--- config.mk ---
export PLATFORM = ihp-sg13g2
export DESIGN_NAME = serial_rom_arbiter
export DESIGN_NICKNAME = d
export VERILOG_FILES = /design/src/rtl/serial_rom_arbiter.sv
export SDC_FILE = /design/constraint.sdc
export NUM_CORES = 1
export LEC_CHECK = 0
export BUFFER_PORTS_ARGS = -buffer_cell sg13g2_buf_4
export CAP_MARGIN = 10
export CORE_MARGIN = 35
export CORE_UTILIZATION = 51
export DETAILED_ROUTE_END_ITERATION = 10
export PLACE_DENSITY_LB_ADDON = 0.08
export SYNTH_ARGS = -nofsm -noshare
export SYNTH_HDL_FRONTEND = slang
export SYNTH_SLANG_ARGS = --single-unit
--- constraint.sdc ---
create_clock -name clk -period 1.09 [get_ports clk]
set_input_delay 0.109 -clock clk [delete_from_list [all_inputs] [get_ports clk]]
set_output_delay 0.109 -clock clk [all_outputs]
set_load 0.1 [all_outputs]
--- src/rtl/serial_rom_arbiter.sv ---
// Two-requester arbiter in front of a bit-serial ROM: one read at a time, DATA_W bits shifted LSB first.
// Define SRA_FIXED_PRIO_EN for fixed priority (requester 0 wins ties); default build is round-robin.
module serial_rom_arbiter #(
  parameter int ADDR_W = 4,
  parameter int DATA_W = 4
) (
  input  logic              clk,
  input  logic              rst_n,
  input  logic              req0_valid,
  input  logic [ADDR_W-1:0] req0_addr,
  output logic              req0_ready,
  output logic              rsp0_valid,
  output logic [DATA_W-1:0] rsp0_data,
  input  logic              req1_valid,
  input  logic [ADDR_W-1:0] req1_addr,
  output logic              req1_ready,
  output logic              rsp1_valid,
  output logic [DATA_W-1:0] rsp1_data,
  output logic [ADDR_W-1:0] rom_addr,
  output logic              rom_cs,
  output logic              rom_start,
  input  logic              rom_bit,
  output logic              busy
);
  localparam int CNT_W = $clog2(DATA_W + 1);
  localparam logic [CNT_W-1:0] CNT_ZERO = {CNT_W{1'b0}};
  localparam logic [CNT_W-1:0] CNT_ONE  = CNT_W'(1);
  localparam logic [CNT_W-1:0] CNT_LAST = CNT_W'(DATA_W);

  typedef enum logic [1:0] {
    IDLE = 2'd0,
    XFER = 2'd1,
    DONE = 2'd2
  } state_e;

  state_e            state_q;
  logic [CNT_W-1:0]  cnt_q;
  logic [DATA_W-2:0] shift_q;
  logic              owner_q;
  logic [ADDR_W-1:0] rom_addr_q;
  logic              rom_cs_q;
  logic              rsp0_valid_q;
  logic              rsp1_valid_q;
  logic [DATA_W-1:0] rsp0_data_q;
  logic [DATA_W-1:0] rsp1_data_q;
  logic              grant0_d;
  logic              grant1_d;
  logic [DATA_W-1:0] word_d;
`ifndef SRA_FIXED_PRIO_EN
  logic              last_grant_q;
`endif

  // Incoming bit joins the bits already shifted in; complete once cnt reaches DATA_W.
  assign word_d = {rom_bit, shift_q};

  // Grant decision, only while IDLE and out of reset.
  always_comb begin
    grant0_d = 1'b0;
    grant1_d = 1'b0;
    if (rst_n && (state_q == IDLE)) begin
      if (req0_valid && req1_valid) begin
`ifdef SRA_FIXED_PRIO_EN
        grant0_d = 1'b1;
        grant1_d = 1'b0;
`else
        grant0_d = last_grant_q;
        grant1_d = ~last_grant_q;
`endif
      end else begin
        grant0_d = req0_valid;
        grant1_d = req1_valid;
      end
    end else begin
      grant0_d = 1'b0;
      grant1_d = 1'b0;
    end
  end

  // Transfer FSM with all externally visible controls registered.
  always_ff @(posedge clk or negedge rst_n) begin
    if (!rst_n) begin
      state_q      <= IDLE;
      cnt_q        <= CNT_ZERO;
      shift_q      <= {(DATA_W-1){1'b0}};
      owner_q      <= 1'b0;
      rom_addr_q   <= {ADDR_W{1'b0}};
      rom_cs_q     <= 1'b0;
      rsp0_valid_q <= 1'b0;
      rsp1_valid_q <= 1'b0;
      rsp0_data_q  <= {DATA_W{1'b0}};
      rsp1_data_q  <= {DATA_W{1'b0}};
`ifndef SRA_FIXED_PRIO_EN
      last_grant_q <= 1'b1;
`endif
    end else begin
      rsp0_valid_q <= 1'b0;
      rsp1_valid_q <= 1'b0;
      case (state_q)
        IDLE: begin
          if (grant0_d || grant1_d) begin
            rom_addr_q <= grant1_d ? req1_addr : req0_addr;
            owner_q    <= grant1_d;
            cnt_q      <= CNT_ZERO;
            shift_q    <= {(DATA_W-1){1'b0}};
            rom_cs_q   <= 1'b1;
            state_q    <= XFER;
`ifndef SRA_FIXED_PRIO_EN
            last_grant_q <= grant1_d;
`endif
          end
        end
        XFER: begin
          // Bit k arrives one cycle after the k-th enabled cycle, so capture lags cnt by one.
          if (cnt_q != CNT_ZERO) begin
            shift_q <= word_d[DATA_W-1:1];
          end
          if (cnt_q == (CNT_LAST - CNT_ONE)) begin
            rom_cs_q <= 1'b0;
          end
          if (cnt_q == CNT_LAST) begin
            cnt_q   <= CNT_ZERO;
            state_q <= DONE;
            if (owner_q) begin
              rsp1_valid_q <= 1'b1;
              rsp1_data_q  <= word_d;
            end else begin
              rsp0_valid_q <= 1'b1;
              rsp0_data_q  <= word_d;
            end
          end else begin
            cnt_q <= cnt_q + CNT_ONE;
          end
        end
        DONE: begin
          state_q <= IDLE;
        end
        default: begin
          state_q  <= IDLE;
          rom_cs_q <= 1'b0;
          cnt_q    <= CNT_ZERO;
        end
      endcase
    end
  end

  assign req0_ready = grant0_d;
  assign req1_ready = grant1_d;
  assign rsp0_valid = rsp0_valid_q;
  assign rsp1_valid = rsp1_valid_q;
  assign rsp0_data  = rsp0_data_q;
  assign rsp1_data  = rsp1_data_q;
  assign rom_addr   = rom_addr_q;
  assign rom_cs     = rom_cs_q;
  assign rom_start  = rom_cs_q;
  assign busy       = (state_q != IDLE);

endmodule

== After elaboration in Yosys (flattened, before gate mapping) ==
Cells that the tools add are included.
Storage, ports and cells
  register bits: 25
  bits of input ports: 13
  output and inout bits: 19
  logic and storage cells: 59
Cells by class
  $add $sub $neg: 1
  eq/ne operators: 8
  muxes and demuxes: 22
  bitwise gates (word level): 3
  reductions and logical operators: 14
Operators with widths (number)
  $mux W1: 12
  $reduce_and A3 Y1: 4
  $mux W3: 3
  $pmux W3 S3: 1
  $ne A2 B2 Y1 const B: 3
  $pmux W3 S2: 1
  $reduce_and A2 Y1: 3
  $mux W2: 2
  $mux W4: 1
  $pmux W2 S2: 1
  $reduce_bool A2 Y1: 2
  $add A3 B1 Y3 const B: 1
  $eq A3 B2 Y1 const B: 1
  $eq A3 B3 Y1 const B: 1
  $not A1 Y1: 3
  $pmux W1 S3: 1
  $reduce_bool A3 Y1: 1
  $eq A2 B1 Y1 const B: 1
  $eq A2 B2 Y1 const B: 1
  $logic_and A1 B1 Y1: 2
  $logic_not A2 Y1: 1
  $ne A2 B1 Y1 const B: 1
  $logic_or A1 B1 Y1: 1

== Depth between registers and ports, before layout ==
Gate-level depths: netlist (run 1).
  depth in word-level cells: 6
  gate-level depth with buffers: 5
  mapped depth without buffers: 4

== Worst setup path after synthesis (run 1) ==
Ideal clock, no wire load.
  kind: reg2reg
  start: register state_q[0]
  end: register owner_q
  library setup time: 0.122 ns
  arrival time: 1.046 ns
  data required time: 0.968 ns
  setup slack: -0.077 ns
  stages on the path, launching flop included: 6
  buffers on the path: 1
  clock period less this slack: 1.167 ns
  cells stage by stage: dfrbpq_1 nor2_2 nand4_1 buf_1 inv_1 a21o_1
On the way
  cells in the longest elaborated chain, start to end: 5
  elaborated cells between the ends (all ways): 6
  classes of those cells: mux (2); reduce/logical (4)
Ends and longest elaborated chain
  start, declared: line 36  | state_e state_q;
  start signal, assigned: line 82  | state_q <= IDLE;
  start signal, assigned: line 106  | state_q <= XFER;
  start signal, assigned: line 122  | state_q <= DONE;
  $logic_not A2 Y1 (*): line 60  | if (rst_n && (state_q == IDLE)) begin
  $logic_and A1 B1 Y1 (*): line 60
  $mux W1 (*): line 60
  net req1_ready: line 16  | output logic req1_ready,
  $logic_or A1 B1 Y1: line 100  | if (grant0_d || grant1_d) begin
  $reduce_and A2 Y1 (no source line)
  end signal, assigned: line 102  | owner_q <= grant1_d;
  end, declared: line 39  | logic owner_q;
The timed path passes the listed nets; every way through them passes the cells marked *.
A chain may end at the register's enable or synchronous reset.

== Worst setup path in the final report (run 1) ==
  start: register state_q[1]
  end: register rsp0_data_q[2], in the netlist rsp0_data[2]
On the way
  cells in the longest elaborated chain, start to end: 2
Ends and longest elaborated chain
  $eq A2 B1 Y1: line 98  | case (state_q)
  $reduce_and A3 Y1 (no source line)
  end signal, assigned: line 90  | rsp0_data_q <= {DATA_W{1'b0}};
  end signal, assigned: line 128  | rsp0_data_q <= word_d;
  end, declared: line 44  | logic [DATA_W-1:0] rsp0_data_q;
No other way between the ends.

==> results.sh, run 1 <==
export IMPL_status="completed"
export IMPL_placement_cell_area_mm2=0.00252
export IMPL_h_tree_depth=2
export IMPL_finClkSkew_ns=0.0134
export IMPL_grt_pass1_vias=832
export IMPL_clk_pin_slew_ns=0.08
export IMPL_setup_tns_ns=0
export IMPL_cts_hold_buf=0
export IMPL_wl_per_cell_um=29.0
export IMPL_top_layer_used="Metal4"
export IMPL_fp_dieH_um=133
export IMPL_vias_per_cell=5.57
export IMPL_cts_buffers=5
export IMPL_rows=16
export IMPL_vdd_drop_max_mv=21.4
export IMPL_grt_max_degree=9
export IMPL_drcViolationCount=0
export IMPL_yosysTopAreaCell="dfrbpq_1"
export IMPL_dr_pass1_iters=4
export IMPL_ys_seq_elements=25
export IMPL_reg2reg_from="state_q[1]"
export IMPL_grtUsageTotal=0.0322
export IMPL_syn_instance_count=98
export IMPL_max_cap_violations=0
export IMPL_metal3_length_mm=1.92
export IMPL_die_x_um=133
export IMPL_rrSetupSlack_ns=0.02
export IMPL_tap_cells=0
export IMPL_r2r_end="rsp0_data[2]"
export IMPL_syn_num_nets=111
export IMPL_cts_tree="done"
export IMPL_critPathKind="flop to flop"
export IMPL_detail_route_wirelength_metal2_mm=2.26
export IMPL_critical_path_slowest_cell="nor2b_2"
export IMPL_drive_above_1_share=0.329
export IMPL_netlist_top_cells_area="dfrbpq_1 (60%), mux2_1 (14%), o21ai_1 (4.0%), nand3_1 (2.7%), inv_1 (2.1%)"
export IMPL_nets=158
export IMPL_setup_slack_ns=0.0235
export IMPL_ys_warn_count=1
export IMPL_synth_cell_types=26
export IMPL_multi_input_area_um2=726
export IMPL_power_density_mw_per_mm2=1650
export IMPL_finalSetupViolCount=0
export IMPL_io_buffers=31
export IMPL_hold_viol_final=0
export IMPL_drv_slew=0
export IMPL_grt_pass1_wl_mm=6.15
export IMPL_seq_area_mm2=0.00123
export IMPL_design_area_mm2=0.00265
export IMPL_antenna_cells=0
export IMPL_synth_top_area_share=0.596
export IMPL_num_vias=813
export IMPL_startpoint="state_q[1]"
export IMPL_fmax_ghz=0.938
export IMPL_antenna_found_initial=0
export IMPL_max_slew_margin_rel=0.908
export IMPL_antenna_left=0
export IMPL_fp_coreArea_mm2=0.00383
export IMPL_dpl_hpwl_mm=3.46
export IMPL_clock_tree_root_cell="buf_2"
export IMPL_tightest_slew_ns=0.231
export IMPL_reg2reg_depth=4
export IMPL_drv_fanout=0
export IMPL_area_delta_synth_final_pct=28.8
export IMPL_critPathArrivalTime_ns=1.15
export IMPL_clock_latency_ns=0.20
export IMPL_avgSynthCellArea_um2=21.0
export IMPL_initial_utilization=0.536
export IMPL_boundaryPins=32
export IMPL_dieArea_mm2=0.0178
export IMPL_min_period_ns=1.07
export IMPL_place_congestion=0.511
export IMPL_worst_hold_slack_ns=0.0882
export IMPL_cp_required_ns=1.17
export IMPL_overflow=0
export IMPL_place_inst=133
export IMPL_route_metal4_wl_um=55
export IMPL_drt_wl_total_mm=4.23
export IMPL_hp_class="primary input to asynchronous set/reset pin"
export IMPL_cpPeakStageDelay_ns=0.23
export IMPL_cp_end_kind="flop"
export IMPL_dr_first_iter_drc_count=40
export IMPL_cts_sink_count=25
export IMPL_cts_buffer_depth=2
export IMPL_dp_slack_ns=0.0482
export IMPL_cellLeakagePower_uw=0.0949
export IMPL_endpoint="rsp0_data[2]"
export IMPL_critPathLaunchType="flop"
export IMPL_synth_area_mm2=0.00205
export IMPL_path_max_fanout=5
export IMPL_layoutNonFillerInstCount=146
export IMPL_ys_seq_area_frac=0.596
export IMPL_fill_cells=178
export IMPL_path_cells="nand2b_2 > nor4_2 > nor2b_2 > mux2_1"
export IMPL_finalCritPeriodShare=0.978
-- metrics by stage --
step	total power (uW)	util
after floorplan	3520	-
after CTS	4390	0.682
final	4370	0.690
after global placement	4060	0.658
after global routing	4560	0.690
after detailed placement	4100	0.658
-- per-layer routing --
metal,GRT usage,vias up
Metal3,0.0548,14
Metal4,0,0
Metal1,-,449
Metal2,0.0762,350
Metal5,0,-
-- layout make-up --
| class | instances | share of cell area |
|---|---|---|
| flip-flops and latches | 25 | 0.465 |
| multi-input cells | 59 | 0.274 |
| repair buffers | 45 | 0.217 |
| inverters | 9 | 0.0199 |
| clock buffers | 5 | 0.0171 |
| clock inverters | 3 | 0.00617 |
-- worst max-delay path: cells and delay by family, from the launching register on --
family / cells / cell delay (ns)
multiplexers: 1 / 0.20
AND/OR/NAND/NOR: 3 / 0.52
flip-flops: 1 / 0.22
-- state kept, by name (all words and copies together), names as in the netlist --
name and count:
state_q 2, rom_cs 1, shift_q 3, rsp0_data 4, owner_q 1, rsp1_data 4
rom_addr 4, cnt_q 3, rsp1_valid 1, last_grant_q 1, rsp0_valid 1
-- kinds of logic after synthesis --
logic type                share of synthesized area
buffers and inverters                        0.0504
and+or+nand+nor                               0.132
DFF                                           0.596
AOI/OAI and AO/OA                            0.0662
muxes                                         0.141
xor gates and xnor gates                     0.0141
-- placed cells by master (no fill, tap or decap), types with 3 or more instances in the layout --
cell type  Yosys  layout
nand2_1        4       4
buf_4          2      29
nand3_1        6       6
dfrbpq_2       0       3
inv_1          8      10
buf_1          2      11
o21ai_1        9       9
and2_1         3       3
buf_2          1       8
mux2_1        16      16
dfrbpq_1      25      22
-- repair_timing --
item / in CTS / in global routing
setup buffers: 1 / 4
setup endpoints to repair: 2 / 6
cloned: 0 / 0
gates resized for setup: 5 / 2
pin swaps: 1 / 1
hold endpoints to repair: 0 / 0
-- power breakdown --
part	internal [uW]	switching, uW
sequential	1800	189
clock	101	185
combinational	679	1420
-- cell usage after synthesis --
cell type / n
inv_2: 1
xnor2_1: 2
nand2_1: 4
inv_1: 8
and2_1: 3
nor2_1: 2
buf_2: 1
a22oi_1: 1
mux2_1: 16
a21oi_1: 2
nand3b_1: 2
dfrbpq_1: 25
buf_4: 2
nand2b_2: 1
and3_1: 1
o21ai_1: 9
nand3_1: 6
nor2b_1: 2
nor2b_2: 1
nand2b_1: 1
buf_1: 2
nor2_2: 1
nor4_2: 1
a21o_1: 2
nand4_1: 1
or2_1: 1
-- how the worst min path moves through the flow --
| stage | start | endpoint | cells after the start |
|---|---|---|---|
| final | rst_n | last_grant_q | 1 |
| after global routing | rst_n | last_grant_q | 1 |
| after CTS | rst_n | last_grant_q | 1 |
| after detailed placement | cnt_q[1] | state_q[1] | 1 |
| after global placement | last_grant_q | last_grant_q | 2 |
| after floorplan | rst_n | cnt_q[0] | 0 |
No activity file was read; power rests on OpenSTA's default activity.
==> run 2, diff against run 1 <==
- BUFFER_PORTS_ARGS: -buffer_cell sg13g2_buf_4 -> default
- DONT_BUFFER_PORTS: default -> 1
==> results.sh, run 2 (same netlist as run 1, synthesis figures left out) <==
export IMPL_nets=147
export IMPL_grt_pass1_vias=802
export IMPL_design_area_mm2=0.00243
export IMPL_drive_above_1_share=0.230
export IMPL_cp_end_kind="flop"
export IMPL_finClkSkew_ns=0.0111
export IMPL_cts_sink_count=25
export IMPL_clk_pin_slew_ns=0.08
export IMPL_dpl_hpwl_mm=3.06
export IMPL_initial_utilization=0.536
export IMPL_num_vias=826
export IMPL_dr_pass1_iters=4
export IMPL_cts_buffers=5
export IMPL_critPathLaunchType="flop"
export IMPL_critical_path_slowest_cell="nor2b_2"
export IMPL_clock_tree_root_cell="buf_2"
export IMPL_max_cap_violations=0
export IMPL_setup_tns_ns=0
export IMPL_violations="max-fanout violations"
export IMPL_dr_first_iter_drc_count=54
export IMPL_fp_coreArea_mm2=0.00383
export IMPL_drv_slew=0
export IMPL_overflow=0
export IMPL_grt_max_degree=29
export IMPL_layout_common_cells="dfrbpq_1 (22), buf_2 (20), mux2_1 (16)"
export IMPL_tap_cells=0
export IMPL_critPathKind="flop to flop"
export IMPL_vdd_drop_max_mv=13.1
export IMPL_area_delta_synth_final_pct=18.4
export IMPL_cts_tree="done"
export IMPL_cpPeakStageDelay_ns=0.23
export IMPL_cellLeakagePower_uw=0.101
export IMPL_path_delay_family="simple AND/OR/NAND/NOR gates"
export IMPL_clock_latency_ns=0.21
export IMPL_place_congestion=0.514
export IMPL_drt_wl_total_mm=4.30
export IMPL_wl_per_cell_um=31.8
export IMPL_hp_class="primary input to flop"
export IMPL_antenna_found_initial=0
export IMPL_io_buffers=0
export IMPL_layout_commonest_cell="dfrbpq_1"
export IMPL_boundaryPins=32
export IMPL_grtUsageTotal=0.0313
export IMPL_hold_viol_final=0
export IMPL_cp_num_buf_inv=0
export IMPL_fmax_ghz=0.953
export IMPL_path_max_fanout=5
export IMPL_h_tree_depth=2
export IMPL_max_slew_margin_rel=0.828
export IMPL_vias_per_cell=6.12
export IMPL_path_cells="nand2b_2 > nor4_2 > nor2b_2 > mux2_1"
export IMPL_power_density_mw_per_mm2=1730
export IMPL_finalCritPeriodShare=0.962
export IMPL_finalSetupViolCount=0
export IMPL_cts_buffer_depth=2
export IMPL_cp_required_ns=1.18
export IMPL_dieArea_mm2=0.0178
export IMPL_tightest_slew_ns=0.432
export IMPL_critPathArrivalTime_ns=1.14
export IMPL_status="complete, but fails checks"
export IMPL_grt_pass1_wl_mm=5.78
export IMPL_rows=16
export IMPL_placement_cell_area_mm2=0.00221
export IMPL_drv_fanout=2
export IMPL_rsz0062_at_grt="yes"
export IMPL_fp_dieH_um=133
export IMPL_min_period_ns=1.05
export IMPL_antenna_cells=0
export IMPL_antenna_left=0
export IMPL_fill_cells=199
export IMPL_die_x_um=133
export IMPL_drcViolationCount=0
export IMPL_total_power_uw=4210
[run 2: cell type report]
type,count,area [um2],share of cell area
inverters,9,52.6,0.0216
repair buffers,34,361,0.149
clock buffers,5,45.4,0.0187
flip-flops and latches,25,1230,0.506
clock inverters,3,16.3,0.00672
multi-input cells,59,726,0.299
[run 2: metrics by stage]
| step | util | cells | setup slack, ns | hold slack [ns] |
|---|---|---|---|---|
| 6_report | 0.634 | 135 | 0.0411 | 0.0374 |
| 4_1_cts | 0.612 | 126 | 0.0134 | 0.00267 |
| 3_3_place_gp | 0.578 | 114 | 0.0721 | 0.223 |
| 2_1_floorplan | - | 98 | 0.0956 | 0.206 |
| 5_1_grt | 0.634 | 135 | -0.0155 | 0.0237 |
| 3_5_place_dp | 0.578 | 114 | 0.0492 | 0.218 |
[run 2: report_power, final]
| group | total [uW] | switching [uW] | internal, uW |
|---|---|---|---|
| clock network | 293 | 193 | 101 |
| registers | 2010 | 208 | 1800 |
| logic | 1910 | 1380 | 535 |
[run 2: worst paths after layout]
kind	startpoint	cells after the start	slack, ns	end
max reg2reg	state_q[1]	4	0.04	rsp0_data[1]
min reg2reg	last_grant_q	2	0.32	last_grant_q
max	state_q[1]	4	0.04	rsp0_data[1]
max in group asynchronous	rst_n	1	0.38	rom_addr[1]
min in group asynchronous	rst_n	1	0.37	shift_q[2]
min	rom_bit	1	0.04	rsp0_data[3]
[run 2: worst reg2reg max path: stages, from the launching register on]
cell	delay [ns]
dfrbpq_2	0.22
nand2b_2	0.14
nor4_2	0.14
nor2b_2	0.23
mux2_1	0.20
[run 2: layer usage]
metal   track usage  wire [um]  up-vias
Metal1            -          -      421
Metal2       0.0773       2240      376
Metal3       0.0506       1930       29
Metal4            0        123        0
Metal5            0          0        -
[run 2: what timing repair did]
| item | CTS | global route |
|---|---|---|
| gates resized for setup | 3 | 1 |
| endpoints found under the hold margin | 2 | 10 |
| pin swaps | 0 | 3 |
| setup endpoints to repair | 2 | 10 |
| setup buffers | 0 | 7 |
| hold buffers | 4 | 2 |
==> run 3, diff against run 2 <==
- CORE_UTILIZATION: 51 -> 40
- MAX_ROUTING_LAYER: default -> Metal4
==> results.sh, run 3 (same netlist as run 1, synthesis figures left out) <==
export IMPL_status="completed"
export IMPL_cellLeakagePower_uw=0.167
export IMPL_dr_first_iter_drc_count=58
export IMPL_cts_buffers=5
export IMPL_reg2reg_from="state_q[1]"
export IMPL_grt_pass1_vias=800
export IMPL_drcViolationCount=0
export IMPL_cp_required_ns=1.17
export IMPL_power_frac_seq=0.467
export IMPL_antenna_found_initial=0
export IMPL_swShare=0.408
export IMPL_fmax_ghz=0.994
export IMPL_grt_max_degree=29
export IMPL_power_density_mw_per_mm2=1800
export IMPL_place_congestion=0.634
export IMPL_num_vias=747
export IMPL_drv_fanout=0
export IMPL_path_max_fanout=5
export IMPL_fp_dieH_um=142
export IMPL_initial_utilization=0.422
export IMPL_rows=18
export IMPL_dieArea_mm2=0.0201
export IMPL_startpoint="state_q[1]"
export IMPL_reg2reg_depth=4
export IMPL_layout_commonest_cell="dfrbpq_1"
export IMPL_rsz0062_at_grt="no"
export IMPL_fp_coreArea_mm2=0.00487
export IMPL_max_cap_violations=0
export IMPL_nets=141
export IMPL_critPathArrivalTime_ns=1.08
export IMPL_drt_wl_total_mm=3.90
export IMPL_detail_route_wirelength_metal2_mm=2.02
export IMPL_cp_end_kind="flop"
export IMPL_dp_slack_ns=0.0770
export IMPL_io_buffers=0
export IMPL_clk_pin_slew_ns=0.05
export IMPL_boundaryPins=32
export IMPL_path_delay_family="simple AND/OR/NAND/NOR gates"
export IMPL_drv_slew=0
export IMPL_rrSetupSlack_ns=0.08
export IMPL_finClkSkew_ns=0.00304
export IMPL_clock_tree_root_cell="buf_4"
export IMPL_dpl_hpwl_mm=3.11
export IMPL_area_delta_synth_final_pct=15.6
export IMPL_overflow=0
export IMPL_dr_pass1_iters=4
export IMPL_critPathKind="flop to flop"
export IMPL_path_cells="nand2b_2 > nor4_2 > nor2b_2 > mux2_1"
export IMPL_finalSetupViolCount=0
export IMPL_p_int_uw=2530
export IMPL_p_switching_uw=1740
export IMPL_setup_tns_ns=0
export IMPL_tightest_slew_ns=0.436
export IMPL_drive_above_1_share=0.240
export IMPL_antenna_left=0
export IMPL_cp_num_buf_inv=0
export IMPL_r2r_end="rsp0_data[2]"
export IMPL_cts_sink_count=25
export IMPL_min_period_ns=1.01
export IMPL_top_layer_used="Metal4"
export IMPL_vdd_drop_max_mv=8.22
export IMPL_finalCritPeriodShare=0.923
export IMPL_critical_path_slowest_cell="nor2b_2"
export IMPL_wl_per_cell_um=30.2
export IMPL_h_tree_depth=2
export IMPL_layout_common_cells="dfrbpq_1 (24), mux2_1 (16), buf_2 (16)"
export IMPL_antenna_cells=0
export IMPL_cts_tree="done"
export IMPL_cts_buffer_depth=2
export IMPL_critPathLaunchType="flop"
export IMPL_setup_slack_ns=0.0843
export IMPL_grtUsageTotal=0.0373
export IMPL_die_x_um=142
export IMPL_comb_power_share=0.446
export IMPL_route_metal4_wl_um=8
export IMPL_cts_hold_buf=0
export IMPL_total_power_uw=4280
export IMPL_grt_pass1_wl_mm=5.64
export IMPL_max_slew_margin_rel=0.826
export IMPL_cpPeakStageDelay_ns=0.22
export IMPL_hp_class="primary input to asynchronous set/reset pin"
export IMPL_metal3_length_mm=1.87
export IMPL_hold_viol_final=0
export IMPL_clockPowerShare=0.087
export IMPL_clock_latency_ns=0.19
export IMPL_tap_cells=0
export IMPL_vias_per_cell=5.79
==> run 3: changes by cell type in the layout (fill, tap and decap cells not counted) <==
cell / change
dlygate4sd3_1: -6
buf_4: +5
buf_2: -4
buf_1: -2
dfrbpq_1: +2
dfrbpq_2: -2
buf_8: +1
==> run 3: layer usage <==
metal	global-route usage	vias up
Metal5	-	-
Metal4	0	0
Metal3	0.0469	5
Metal2	0.0624	328
Metal1	-	414
==> run 3: how the worst max path moves through the flow <==
stage	endpoint	cells after the start
detailed placement	rsp0_data[3]	4
floorplan	owner_q	5
global route	req0_ready	5
CTS	req1_ready	5
global placement	rsp0_data[2]	4
finish	rsp0_data[2]	4
==> run 3: final cells by class <==
| class | count | area [um2] |
|---|---|---|
| Inverter | 9 | 52.6 |
| Multi-Input combinational cell | 59 | 726 |
| Fill cell | 288 | 2490 |
| Timing Repair Buffer | 28 | 281 |
| Sequential cell | 25 | 1230 |
| Clock buffer | 5 | 72.6 |
| Clock inverter | 3 | 16.3 |
==> run 3: power by group through the flow <==
| stage | Sequential, uW | Clock (uW) | Combinational (uW) |
|---|---|---|---|
| floorplan | 2760 | 0 | 758 |
| global placement | 2020 | 0 | 1920 |
| detailed placement | 2020 | 0 | 1920 |
| CTS | 2010 | 383 | 1930 |
| global route | 2030 | 413 | 2030 |
| finish | 2000 | 371 | 1910 |
==> run 3: what timing repair did <==
action / CTS / global route
pin swaps: 0 / 2
setup buffers: 0 / 4
resized for setup: 1 / 1
setup endpoints to repair: 1 / 2
==> run 3: metrics by stage <==
stage	cells	utilization	hold WS (ns)	cell area (um2)
after floorplan	98	-	0.206	2060
after global placement	117	0.463	0.217	2250
after detailed placement	117	0.463	0.219	2250
after CTS	125	0.481	0.0120	2340
after global routing	129	0.488	0.00181	2380
final	129	0.488	0.0105	2380
